`config.mk`:
```
export PLATFORM = ihp-sg13g2
export DESIGN_NAME = alu
export DESIGN_NICKNAME = d
export VERILOG_FILES = /design/src/rtl/alu_pkg.sv /design/src/rtl/alu_comb.sv /design/src/rtl/alu.sv
export SDC_FILE = /design/constraint.sdc
export NUM_CORES = 1
export LEC_CHECK = 0
export CAP_MARGIN = 10
export CORE_ASPECT_RATIO = 1.2
export CORE_MARGIN = 25
export CORE_UTILIZATION = 57
export DETAILED_ROUTE_END_ITERATION = 12
export DONT_BUFFER_PORTS = 1
export GPL_ROUTABILITY_DRIVEN = 1
export PLACE_DENSITY_LB_ADDON = 0.15
export SLEW_MARGIN = 10
export SYNTH_ARGS = -nofsm -noshare
export SYNTH_HDL_FRONTEND = slang
export SYNTH_HIERARCHICAL = 1
export SYNTH_SLANG_ARGS = --single-unit
```
`constraint.sdc`:
```
create_clock -name clock -period 3.5 [get_ports clock]
set_input_delay 0.7 -clock clock [delete_from_list [all_inputs] [get_ports clock]]
set_output_delay 0.7 -clock clock [all_outputs]
set_load 0.005 [all_outputs]
```
`src/rtl/alu_pkg.sv`:
```
// Shared ALU definitions: data width, opcode encoding and flag bit positions.
package alu_pkg;

   localparam int DATA_W = 8;

   typedef enum logic [2:0] {
      ADD = 3'b000,
      ADC = 3'b001,
      SUB = 3'b010,
      SBB = 3'b011,
      AND = 3'b100,
      OR  = 3'b101,
      XOR = 3'b110,
      CMP = 3'b111
   } alu_op_t;

   localparam int FLAG_C  = 0;
   localparam int FLAG_ZF = 1;
   localparam int FLAG_N  = 2;
   localparam int FLAG_V  = 3;

endpackage

```
`src/rtl/alu_comb.sv`:
```
// Combinational ALU datapath: result and C/ZF/N/V flags for one operation.
// Overflow flag is only built when ALU_OVERFLOW_EN is defined.
module alu_comb
   import alu_pkg::*;
(
   input  logic [DATA_W-1:0] a,
   input  logic [DATA_W-1:0] b,
   input  logic [2:0]        op,
   input  logic              cin,
   output logic [DATA_W-1:0] result,
   output logic [3:0]        flags
);

   alu_op_t           op_e;
   logic              add_cin;
   logic              sub_cin;
   logic [DATA_W:0]   sum9;
   logic [DATA_W:0]   diff9;
   logic [DATA_W-1:0] flag_r;
   logic              carry;
   logic              v_flag;

   assign op_e = alu_op_t'(op);

   always_comb begin
      add_cin = (op_e == ADC) ? cin : 1'b0;
      sub_cin = (op_e == SBB) ? cin : 1'b0;
      sum9    = {1'b0, a} + {1'b0, b} + {{DATA_W{1'b0}}, add_cin};
      // Bit 8 of the 9-bit difference is set exactly when A < B + Cin.
      diff9   = {1'b0, a} - {1'b0, b} - {{DATA_W{1'b0}}, sub_cin};
   end

   always_comb begin
      result = '0;
      flag_r = '0;
      carry  = 1'b0;
      case (op_e)
         ADD, ADC: begin
            result = sum9[DATA_W-1:0];
            flag_r = sum9[DATA_W-1:0];
            carry  = sum9[DATA_W];
         end
         SUB, SBB: begin
            result = diff9[DATA_W-1:0];
            flag_r = diff9[DATA_W-1:0];
            carry  = diff9[DATA_W];
         end
         AND: begin
            result = a & b;
            flag_r = a & b;
         end
         OR: begin
            result = a | b;
            flag_r = a | b;
         end
         XOR: begin
            result = a ^ b;
            flag_r = a ^ b;
         end
         CMP: begin
            result = a;
            flag_r = diff9[DATA_W-1:0];
            carry  = diff9[DATA_W];
         end
         default: begin
            result = '0;
            flag_r = '0;
            carry  = 1'b0;
         end
      endcase
   end

`ifdef ALU_OVERFLOW_EN
   always_comb begin
      v_flag = 1'b0;
      case (op_e)
         ADD, ADC:      v_flag = (a[DATA_W-1] == b[DATA_W-1]) && (flag_r[DATA_W-1] != a[DATA_W-1]);
         SUB, SBB, CMP: v_flag = (a[DATA_W-1] != b[DATA_W-1]) && (flag_r[DATA_W-1] != a[DATA_W-1]);
         default:       v_flag = 1'b0;
      endcase
   end
`else
   assign v_flag = 1'b0;
`endif

   always_comb begin
      flags          = '0;
      flags[FLAG_C]  = carry;
      flags[FLAG_ZF] = (flag_r == '0);
      flags[FLAG_N]  = flag_r[DATA_W-1];
      flags[FLAG_V]  = v_flag;
   end

endmodule

```
`src/rtl/alu.sv`:
```
// Registered 8-bit ALU top: output register with async active-low reset
// around alu_comb. Define ALU_OVERFLOW_EN to enable the V flag.
module alu
   import alu_pkg::*;
(
   input  logic              clock,
   input  logic              reset_n,
   input  logic [DATA_W-1:0] A,
   input  logic [DATA_W-1:0] B,
   input  logic [2:0]        operation,
   input  logic [3:0]        flags_in,
   output logic [DATA_W-1:0] Z,
   output logic [3:0]        flags_out
);

   logic [DATA_W-1:0] z_d, z_q;
   logic [3:0]        flags_d, flags_q;
   logic              unused_flags_in;

   // Only the carry-in is consumed; the other incoming flags are don't-care.
   assign unused_flags_in = ^flags_in[3:1];

   alu_comb u_comb (
      .a      (A),
      .b      (B),
      .op     (operation),
      .cin    (flags_in[FLAG_C]),
      .result (z_d),
      .flags  (flags_d)
   );

   always_ff @(posedge clock or negedge reset_n) begin
      if (!reset_n) begin
         z_q     <= '0;
         flags_q <= '0;
      end else begin
         z_q     <= z_d;
         flags_q <= flags_d;
      end
   end

   assign Z         = z_q;
   assign flags_out = flags_q;

endmodule

```
-- After elaboration in Yosys (flattened, before gate mapping)
Index checks and enable logic that the tools add are counted.
Widths: inputs -> output; s select.
- register bits: 11
- $add $sub $neg: 4
- equal/unequal tests: 7
- multiplexer cells: 5
- bitwise gates (word level): 3
- reduce and logical (&&, ||, !) cells: 5
- operators by type and width (cell ; count):
    $pmux 8 s6 ; 1
    $pmux 8 s5 ; 1
    $eq 3x3->1 const B ; 4
    $add 8x8->9 ; 1
    $add 9x1->9 ; 1
    $sub 8x8->9 ; 1
    $sub 9x1->9 ; 1
    $and 8x8->8 ; 1
    $logic_not 8->1 ; 1
    $or 8x8->8 ; 1
    $xor 8x8->8 ; 1
    $eq 3x2->1 const B ; 2
    $reduce_or 2->1 ; 2
    $eq 3x1->1 const B ; 1
    $logic_not 3->1 ; 1
    $reduce_or 3->1 ; 1
    $mux 1 ; 2
    $pmux 1 s2 ; 1

-- Logic depth before layout (Yosys ltp)
Gate-level depths: netlist (run 1).
- depth in word-level cells: 5
- mapped depth: 13
- mapped depth without buffers: 9

-- Cells and area by module
The synthesis (run 1) kept the hierarchy.
- by module, submodules not included (module ; instances ; cells an instance ; area an instance (µm²) ; sequential area each (µm²)):
    alu_comb ; 1 ; 257 ; 2436.4 ; 0.0
    alu ; 1 ; 12 ; 587.9 ; 587.9

-- Worst setup path before layout (run 1)
OpenSTA, ideal clock, no wires.
- path type: input to register
- from: in operation[2]
- to: reg flags_q[1] (netlist: flags_out[1])
- data arrival time: 1.938 ns
- slack: 1.426 ns
- stages on the path: 10
- cell sequence: buf_8 -> nand2b_2 -> nor3_2 -> o21ai_1 -> a221oi_1 -> nor4_1 -> nor4_2 -> xor2_1 -> o21ai_1 -> nor4_2
- word-level cells in the longest chain between the ends: 5
- elaborated cells between the ends (all ways): 16
- those cells by class: add/sub: 2; eq/ne: 7; mux: 3; reduce/logical: 4
- ends and longest elaborated chain (element ; RTL line ; text):
    start: declaration ; alu.sv:10 ; input logic [2:0] operation,
    $eq 3x1->1 or $eq 3x2->1 (tied branches) ; alu_comb.sv:26, alu_comb.sv:37, alu_comb.sv:27 ;
    $mux 1 (on tied branches) ; alu_comb.sv:26, alu_comb.sv:27 ;
    $add 9x1->9 or $sub 9x1->9 (tied branches) ; alu_comb.sv:28, alu_comb.sv:30 ;
    $pmux 8 s5 (*) ; alu_comb.sv:37 ; case (op_e)
    via flags_d[2] ; alu.sv:17 ; logic [3:0] flags_d, flags_q;
    $logic_not 8->1 (*) ; alu_comb.sv:89 ; flags[FLAG_ZF] = (flag_r == '0);
    via flags_d[1] ; alu.sv:17 ;
    end signal: assignment ; alu.sv:38 ; flags_q <= flags_d;
    end: declaration ; alu.sv:17 ;
Mark *: on every way through the listed nets, which the timed path passes. The rest lies on a longest branch.

-- Worst setup path after layout (run 1)
- from: in operation[0]
- to: reg flags_q[1] (netlist: flags_out[1])
The elaborated chain is that of the path after synthesis.

==> results.sh, run 1 <==
export IMPL_run_status="complete, no violations"
export IMPL_period_needed_ns=2.22
export IMPL_finalNonFillerCells=252
export IMPL_taps=0
export IMPL_p_clk_share_pct=14.6
export IMPL_path_cells="nand2_1, nor3_2, o21ai_1, a221oi_1, nor4_1, nor4_2, xor2_1, o21ai_1, nor4_2"
export IMPL_portBuffers=0
export IMPL_hold_slack_ns=0.631
export IMPL_ant_nets=0
export IMPL_wl_mm=6.22
export IMPL_power_density_nw_per_um2=127
export IMPL_num_rows=20
export IMPL_first_global_vias=1629
export IMPL_wl_per_cell_um=24.7
export IMPL_fmax_mhz=451
export IMPL_worstPathArrival_ns=2.25
export IMPL_place_congestion=0.487
export IMPL_ir_drop_uv=672
export IMPL_netlist_top_cells_area="dfrbpq_1 19%, o21ai_1 13%, nand2_1 9.1%"
export IMPL_drc_errors=0
export IMPL_cap_violations=0
export IMPL_layout_worst_path_cycle_share_pct=63.4
export IMPL_setup_viol=0
export IMPL_clkTransAtPathRegs_ns=0.04
export IMPL_die_w_um=116
export IMPL_p_leak_nw=137
export IMPL_root_buffer="buf_4"
export IMPL_maxSlewHeadroom_pct=86.7
export IMPL_cp_slowest_cell="a221oi_1"
export IMPL_chipHeight_um=130
export IMPL_grt_pass1_wl_mm=9.86
export IMPL_path_class="in2reg"
export IMPL_critPathLaunch="operation[0]"
export IMPL_coreArea_um2=4970
export IMPL_final_setup_tns_ns=0
export IMPL_yosysMostFrequentCell="o21ai_1"
export IMPL_synth_top_cell_area_share_pct=19.4
export IMPL_grt_max_degree=27
export IMPL_synth_nets=294
export IMPL_crit_required_ns=3.53
export IMPL_diodes=0
export IMPL_multi_input_area_um2=2160
export IMPL_post_cts_setup_buffers=0
export IMPL_routed_via_density=7.07
export IMPL_grt_antenna_before_repair=0
export IMPL_netSwitchingFraction_pct=23.3
export IMPL_dp_hpwl_mm=4.94
export IMPL_vias=1782
export IMPL_start_util_pct=60.8
export IMPL_tritoncts="built"
export IMPL_pwr_share_seq_pct=57.6
export IMPL_power_net_switching_uw=85.7
export IMPL_slowest_delay_ns=0.29
export IMPL_area_delta_synth_final_pct=-4.68
export IMPL_syn_inst=269
export IMPL_drive_above_1_share_pct=2.78
export IMPL_numCtsBuffers=3
export IMPL_io_pins=37
export IMPL_dp_cells=249
export IMPL_synthTopCellsByCount="42 x o21ai_1, 38 x nand2_1, 24 x a21oi_1"
export IMPL_clk_path_buf_depth=2
export IMPL_slew_viol_final=0
export IMPL_ys_types=30
export IMPL_grt_overflow=0
export IMPL_ys_seq_area_share_pct=19.4
export IMPL_final_hold_violation_count=0
export IMPL_rsz0062_at_grt="no"
export IMPL_worst_path_max_fanout=23
export IMPL_combPwrFrac_pct=27.8
export IMPL_synth_ff_type="dfrbpq_1"
export IMPL_yosys_warnings=4
export IMPL_synth_avg_cell_area_um2=11.2
export IMPL_synth_seq_cells=12
export IMPL_hold_path_class="in2async"
export IMPL_final_nets=279
export IMPL_tightest_slew_ns=0.334
export IMPL_fillers=306
export IMPL_synth_largest_area_cell="dfrbpq_1"
export IMPL_drv_fanout=0
export IMPL_dieArea_um2=15100
export IMPL_critPathLaunchType="input pin"
export IMPL_cts_resized=0
export IMPL_drtIter0Drc=124
export IMPL_clock_sinks=12
export IMPL_seqCellArea_um2=588
export IMPL_track_usage_pct=5.49
export IMPL_first_pass_iters=4
export IMPL_hold_buffers=0
export IMPL_netlist_area_um2=3020
export IMPL_endpoint_kind="register"
export IMPL_internal_power_uw=281
export IMPL_h_tree_depth=1
-- through the flow --
| stage | power [mW] | area, µm² | util [%] | worst slack [ns] |
|---|---|---|---|---|
| 6_report | 0.367 | 2880 | 58.0 | 1.28 |
| 5_1_grt | 0.388 | 2880 | 58.0 | 1.12 |
| 4_1_cts | 0.369 | 2880 | 58.0 | 1.26 |
| 3_5_place_dp | 0.315 | 2840 | 57.1 | 1.10 |
| 3_3_place_gp | 0.314 | 2840 | 57.1 | 1.13 |
| 2_1_floorplan | 0.310 | 3020 | - | 1.43 |
-- cells by family (layout without fill, tap and decap cells) --
logic type	count (synthesis)	count (layout)	share of synthesized area [%]
AOI/OAI and AO/OA	92	92	30.6
xor gates and xnor gates	12	12	5.76
buffers and inverters	35	18	8.88
DFF	12	12	19.4
muxes	3	3	1.80
other	1	1	0.240
and+or+nand+nor	114	114	33.3
-- placed cells by master (no fill, tap or decap) --
cell	count
a21oi_1	24
and2_1	6
buf_1	1
nor2_1	20
nand3_1	9
nand2b_1	7
inv_1	14
nor3_1	7
o21ai_1	42
a221oi_1	8
nand2b_2	1
nor3_2	1
xnor2_1	5
a21o_1	8
nand2_1	38
or2_1	5
nand3b_1	3
nor2b_1	4
mux2_1	3
nand4_1	2
a22oi_1	10
or3_1	3
tielo	1
nor4_2	2
dfrbpq_1	12
xor2_1	7
buf_4	3
nor4_1	5
and4_1	1
-- worst max path at each step --
| stage | endpoint | slack [ns] |
|---|---|---|
| finish | flags_out[1] | 1.28 |
| global route | flags_out[1] | 1.12 |
| CTS | flags_out[1] | 1.26 |
| detailed placement | flags_out[1] | 1.10 |
| global placement | flags_out[1] | 1.13 |
| floorplan | flags_out[1] | 1.43 |
-- flip-flops by register name, summed over array words and instances (netlist names) --
register,cells
Z,8
flags_out,4
-- layer usage --
| metal | part of all wire [%] | routed length (µm) | global-route usage, % | vias to the layer above |
|---|---|---|---|---|
| Metal2 | 50 | 3110 | 14.6 | 805 |
| Metal4 | 5.8 | 364 | 0.180 | 0 |
| Metal3 | 44 | 2750 | 7.95 | 60 |
| Metal1 | - | - | - | 917 |
| Metal5 | 0 | 0 | 0 | - |
-- power by group through the flow --
stage,Sequential [mW],Clock (mW),Combinational (mW)
detailed placement,0.215,0,0.101
CTS,0.213,0.0553,0.101
global placement,0.215,0,0.100
floorplan,0.211,0,0.0988
global route,0.213,0.0601,0.115
finish,0.211,0.0536,0.102
-- final cells by class --
| cell class | count | share of cell area (%) |
|---|---|---|
| Tie cell | 1 | 0.252 |
| Multi-Input combinational cell | 221 | 75.0 |
| Timing Repair Buffer | 1 | 0.252 |
| Inverter | 14 | 2.64 |
| Clock buffer | 3 | 1.51 |
| Sequential cell | 12 | 20.4 |
-- worst max-delay path, delay by kind of cell --
kind,cells,cell delay (ns)
AND/OR/NAND/NOR,5,0.84
XOR/XNOR,1,0.19
AO/OA/AOI/OAI,3,0.52
Note: power is estimated with default switching activity, not from simulation.
==> run 2, diff against run 1 <==
ABC_AREA = 1   (was unset)
CORE_ASPECT_RATIO = unset   (was 1.2)
clock period = 1.9 ns   (was 3.5 ns; I/O delays follow)
==> results.sh, run 2 <==
export IMPL_cts_resized=0
export IMPL_h_tree_depth=1
export IMPL_taps=0
export IMPL_maxSlewHeadroom_pct=82.1
export IMPL_root_buffer="buf_2"
export IMPL_critPathLaunchType="input pin"
export IMPL_clkTransAtPathRegs_ns=0.05
export IMPL_hold_path_class="in2async"
export IMPL_cap_violations=0
export IMPL_coreArea_um2=4230
export IMPL_synth_compound_area_share_pct=13.7
export IMPL_dp_hpwl_mm=4.39
export IMPL_post_cts_setup_buffers=0
export IMPL_synth_largest_area_cell="dfrbpq_1"
export IMPL_netlist_area_um2=2500
export IMPL_synth_avg_cell_area_um2=10.6
export IMPL_wl_mm=5.04
export IMPL_syn_inst=235
export IMPL_drtIter0Drc=107
export IMPL_synth_nets=260
export IMPL_final_cell_mix="44 x nand2_1, 33 x nor2_1, 32 x inv_1, 25 x nand3_1, 12 x dfrbpq_1"
export IMPL_yosys_warnings=4
export IMPL_seqCellArea_um2=588
export IMPL_multi_input_area_um2=1690
export IMPL_hold_buffers=0
export IMPL_start_util_pct=59.2
export IMPL_ir_drop_uv=1330
export IMPL_final_hold_violation_count=0
export IMPL_drc_errors=0
export IMPL_grt_pass1_wl_mm=8.24
export IMPL_power_density_nw_per_um2=253
export IMPL_track_usage_pct=5.20
export IMPL_ys_seq_area_share_pct=23.5
export IMPL_chipHeight_um=116
export IMPL_slew_viol_final=0
export IMPL_worstPathArrival_ns=1.66
export IMPL_numCtsBuffers=3
export IMPL_period_needed_ns=1.62
export IMPL_synth_seq_cells=12
export IMPL_largest_reg_flops=8
export IMPL_diodes=0
export IMPL_synth_xor_area_share_pct=6.38
export IMPL_endpoint_kind="register"
export IMPL_dieArea_um2=13500
export IMPL_num_rows=17
export IMPL_synthMuxAreaShare_pct=0
export IMPL_rsz0062_at_grt="no"
export IMPL_p_leak_nw=114
export IMPL_die_w_um=116
export IMPL_ys_types=24
export IMPL_wl_per_cell_um=21.2
export IMPL_synth_comb_area_leader="simple AND/OR/NAND/NOR gates"
export IMPL_drv_fanout=0
export IMPL_clock_sinks=12
export IMPL_grt_overflow=0
export IMPL_crit_required_ns=1.94
export IMPL_yosys_area_share_simple_pct=47.4
export IMPL_clk_path_buf_depth=2
export IMPL_routed_via_density=6.12
export IMPL_worst_path_max_fanout=5
export IMPL_first_global_vias=1436
export IMPL_first_pass_iters=4
export IMPL_final_setup_tns_ns=0
export IMPL_critPathLaunch="B[0]"
export IMPL_netlist_top_cells_area="dfrbpq_1 23%, nand2_1 13%, nor2_1 9.6%"
export IMPL_area_delta_synth_final_pct=1.09
export IMPL_fillers=248
export IMPL_synth_ff_type="dfrbpq_1"
export IMPL_synthTopCellsByCount="44 x nand2_1, 33 x nor2_1, 32 x inv_1"
export IMPL_fmax_mhz=616
export IMPL_synth_top_cell_area_share_pct=23.5
export IMPL_setup_viol=0
export IMPL_ant_nets=0
export IMPL_yosysMostFrequentCell="nand2_1"
export IMPL_run_status="complete, no violations"
export IMPL_vias=1457
export IMPL_grt_antenna_before_repair=0
export IMPL_final_nets=265
export IMPL_layout_commonest_cell="nand2_1"
export IMPL_layout_worst_path_cycle_share_pct=85.4
export IMPL_tritoncts="built"
export IMPL_placed_cell_area_um2=2500
export IMPL_path_class="in2reg"
export IMPL_grt_max_degree=13
export IMPL_design_area_um2=2530
export IMPL_io_pins=37
export IMPL_drive_above_1_share_pct=7.14
export IMPL_place_congestion=0.477
export IMPL_portBuffers=0
export IMPL_tightest_slew_ns=0.448
[run 2: area by class of cell]
type                            instances  share of cell area (%)
Multi-Input combinational cell        185                    66.8
Sequential cell                        12                    23.2
Inverter                               34                    7.75
Clock buffer                            3                    1.08
Timing Repair Buffer                    3                   0.861
Tie cell                                1                   0.287
[run 2: cells by family after synthesis]
| family | after synthesis |
|---|---|
| flops | 12 |
| other cells | 1 |
| compound gates | 33 |
| buf+inv | 37 |
| simple gates | 141 |
| xor+xnor | 11 |
[run 2: through the flow]
stage,instances,hold slack [ns],setup slack [ns],utilization [%],total power [mW]
after floorplan,235,0.477,0.327,-,0.535
after global placement,235,0.483,0.177,59.2,0.567
after detailed placement,235,0.483,0.122,59.2,0.572
after CTS,238,0.315,0.292,59.9,0.642
after global routing,238,0.293,0.117,59.9,0.679
final,238,0.314,0.278,59.9,0.640
[run 2: critical path: stages]
cell,delay [ns]
xor2_1,0.20
nand2_2,0.09
nand2_2,0.05
nand2_2,0.07
nand3_1,0.06
nand3_1,0.14
nand2_2,0.07
nand2_2,0.07
nand3_1,0.06
nand2_1,0.07
xnor2_1,0.10
nand2_1,0.07
nand2_1,0.06
nor2_1,0.06
nor2b_2,0.10
[run 2: power by group]
| group | total [mW] | internal [mW] | switching [mW] |
|---|---|---|---|
| sequential | 0.388 | 0.379 | 0.00951 |
| combinational | 0.179 | 0.0699 | 0.109 |
| clock | 0.0724 | 0.0314 | 0.0410 |
[run 2: worst max-delay path by stage]
stage	to	slack [ns]	depth (start not counted)
after floorplan	flags_out[1]	0.33	16
after detailed placement	flags_out[1]	0.12	15
after global placement	flags_out[1]	0.18	17
after global routing	flags_out[1]	0.12	15
after CTS	flags_out[1]	0.29	15
final	flags_out[1]	0.28	15
[run 2: metal layers]
| layer | global-route usage, % | vias up | routed length, µm |
|---|---|---|---|
| Metal1 | - | 777 | - |
| Metal2 | 12.7 | 643 | 2460 |
| Metal3 | 8.55 | 37 | 2420 |
| Metal4 | 0 | 0 | 157 |
| Metal5 | 0 | - | 0 |
==> run 3, diff against run 2 <==
CORE_UTILIZATION = 50   (was 57)
==> results.sh, run 3 (synthesis results as in run 2) <==
export IMPL_grt_max_degree=13
export IMPL_tightest_slew_ns=0.392
export IMPL_dp_hpwl_mm=4.34
export IMPL_slew_viol_final=0
export IMPL_largest_reg_flops=8
export IMPL_maxSlewHeadroom_pct=84.4
export IMPL_coreArea_um2=4770
export IMPL_crit_required_ns=1.95
export IMPL_start_util_pct=52.5
export IMPL_setup_viol=0
export IMPL_first_pass_iters=4
export IMPL_hold_slack_ns=0.309
export IMPL_chipHeight_um=121
export IMPL_num_rows=18
export IMPL_wl_per_cell_um=20.4
export IMPL_tritoncts="built"
export IMPL_critPathLaunchType="input pin"
export IMPL_final_hold_violation_count=0
export IMPL_root_buffer="buf_4"
export IMPL_final_setup_tns_ns=0
export IMPL_first_global_vias=1397
export IMPL_hold_buffers=0
export IMPL_die_w_um=121
export IMPL_period_needed_ns=1.58
export IMPL_portBuffers=0
export IMPL_grt_use_metal4_pct=0
export IMPL_ir_drop_uv=1140
export IMPL_drtIter0Drc=74
export IMPL_run_status="complete, no violations"
export IMPL_post_cts_setup_buffers=0
export IMPL_clock_sinks=12
export IMPL_grt_antenna_before_repair=0
export IMPL_cap_violations=0
export IMPL_dp_cells=238
export IMPL_routed_via_density=5.81
export IMPL_grt_pass1_wl_mm=7.86
export IMPL_rsz0062_at_grt="no"
export IMPL_metal2_usage_pct=10.9
export IMPL_wl_mm=4.92
export IMPL_cts_resized=0
export IMPL_clkTransAtPathRegs_ns=0.04
export IMPL_vias=1400
export IMPL_dieArea_um2=14600
export IMPL_worstPathArrival_ns=1.63
export IMPL_h_tree_depth=1
export IMPL_drv_fanout=0
export IMPL_busiest_layer="Metal2"
export IMPL_finalNonFillerCells=241
export IMPL_hold_path_class="in2async"
export IMPL_taps=0
export IMPL_drive_above_1_share_pct=7.05
export IMPL_place_congestion=0.501
export IMPL_power_density_nw_per_um2=261
export IMPL_final_cell_mix="44 x nand2_1, 33 x nor2_1, 32 x inv_1, 25 x nand3_1, 12 x dfrbpq_1"
export IMPL_ant_nets=0
export IMPL_drc_errors=0
export IMPL_final_nets=268
export IMPL_fillers=308
export IMPL_layout_worst_path_cycle_share_pct=83.3
export IMPL_clk_path_buf_depth=2
export IMPL_path_class="in2reg"
export IMPL_fmax_mhz=632
export IMPL_grt_overflow=0
export IMPL_area_delta_synth_final_pct=2.61
export IMPL_diodes=0
export IMPL_layout_commonest_cell="nand2_1"
export IMPL_metal3_usage_pct=8.46
export IMPL_endpoint_kind="register"
export IMPL_track_usage_pct=4.78
export IMPL_worst_path_max_fanout=4
export IMPL_numCtsBuffers=3
export IMPL_io_pins=37
export IMPL_p_leak_nw=144
## run 3: power breakdown
part / internal, mW / switching (mW)
registers: 0.380 / 0.00926
clock network: 0.0578 / 0.0429
logic: 0.0707 / 0.108
total: 0.508 / 0.161
## run 3: critical path, stage by stage
cell,delay [ns]
inv_4,0.02
nand2_1,0.05
nor2_1,0.14
nand2_2,0.07
nand2_2,0.05
nand2_2,0.07
nand3_1,0.06
nand3_1,0.13
nand2_2,0.07
nand2_2,0.06
nand3_1,0.06
nand2_1,0.07
xnor2_1,0.10
nand2_1,0.07
nand2_1,0.06
nor2_1,0.06
nor2b_2,0.10
## run 3: stage by stage
| step | instance area (µm²) | total power, mW | worst slack [ns] | util (%) |
|---|---|---|---|---|
| after detailed placement | 2520 | 0.572 | 0.154 | 52.9 |
| after global placement | 2520 | 0.571 | 0.167 | 52.9 |
| final | 2570 | 0.669 | 0.317 | 53.8 |
| after floorplan | 2500 | 0.535 | 0.327 | - |
| after CTS | 2570 | 0.673 | 0.326 | 53.8 |
| after global routing | 2570 | 0.706 | 0.169 | 53.8 |
## run 3: layer usage
layer	share of wire (%)	wire [µm]	vias to the layer above
Metal2	48	2350	600
Metal5	0	0	-
Metal1	-	-	786
Metal3	51	2510	14
Metal4	1.1	54	0
## run 3: layout make-up
| cell class | count | area, µm² | share of cell area [%] |
|---|---|---|---|
| multi-input cells | 185 | 1690 | 65.8 |
| flip-flops and latches | 12 | 588 | 22.9 |
| repair buffers | 6 | 43.5 | 1.70 |
| tie cells | 1 | 7.26 | 0.283 |
| clock buffers | 3 | 43.5 | 1.70 |
| inverters | 34 | 196 | 7.63 |
## run 3: worst max path at each step
stage / from / slack, ns / endpoint
2_1_floorplan: flags_in[0] / 0.33 / flags_out[1]
3_3_place_gp: operation[1] / 0.17 / flags_out[1]
3_5_place_dp: operation[1] / 0.15 / flags_out[1]
4_1_cts: operation[1] / 0.33 / flags_out[1]
5_1_grt: operation[1] / 0.17 / flags_out[1]
6_report: operation[1] / 0.32 / flags_out[1]
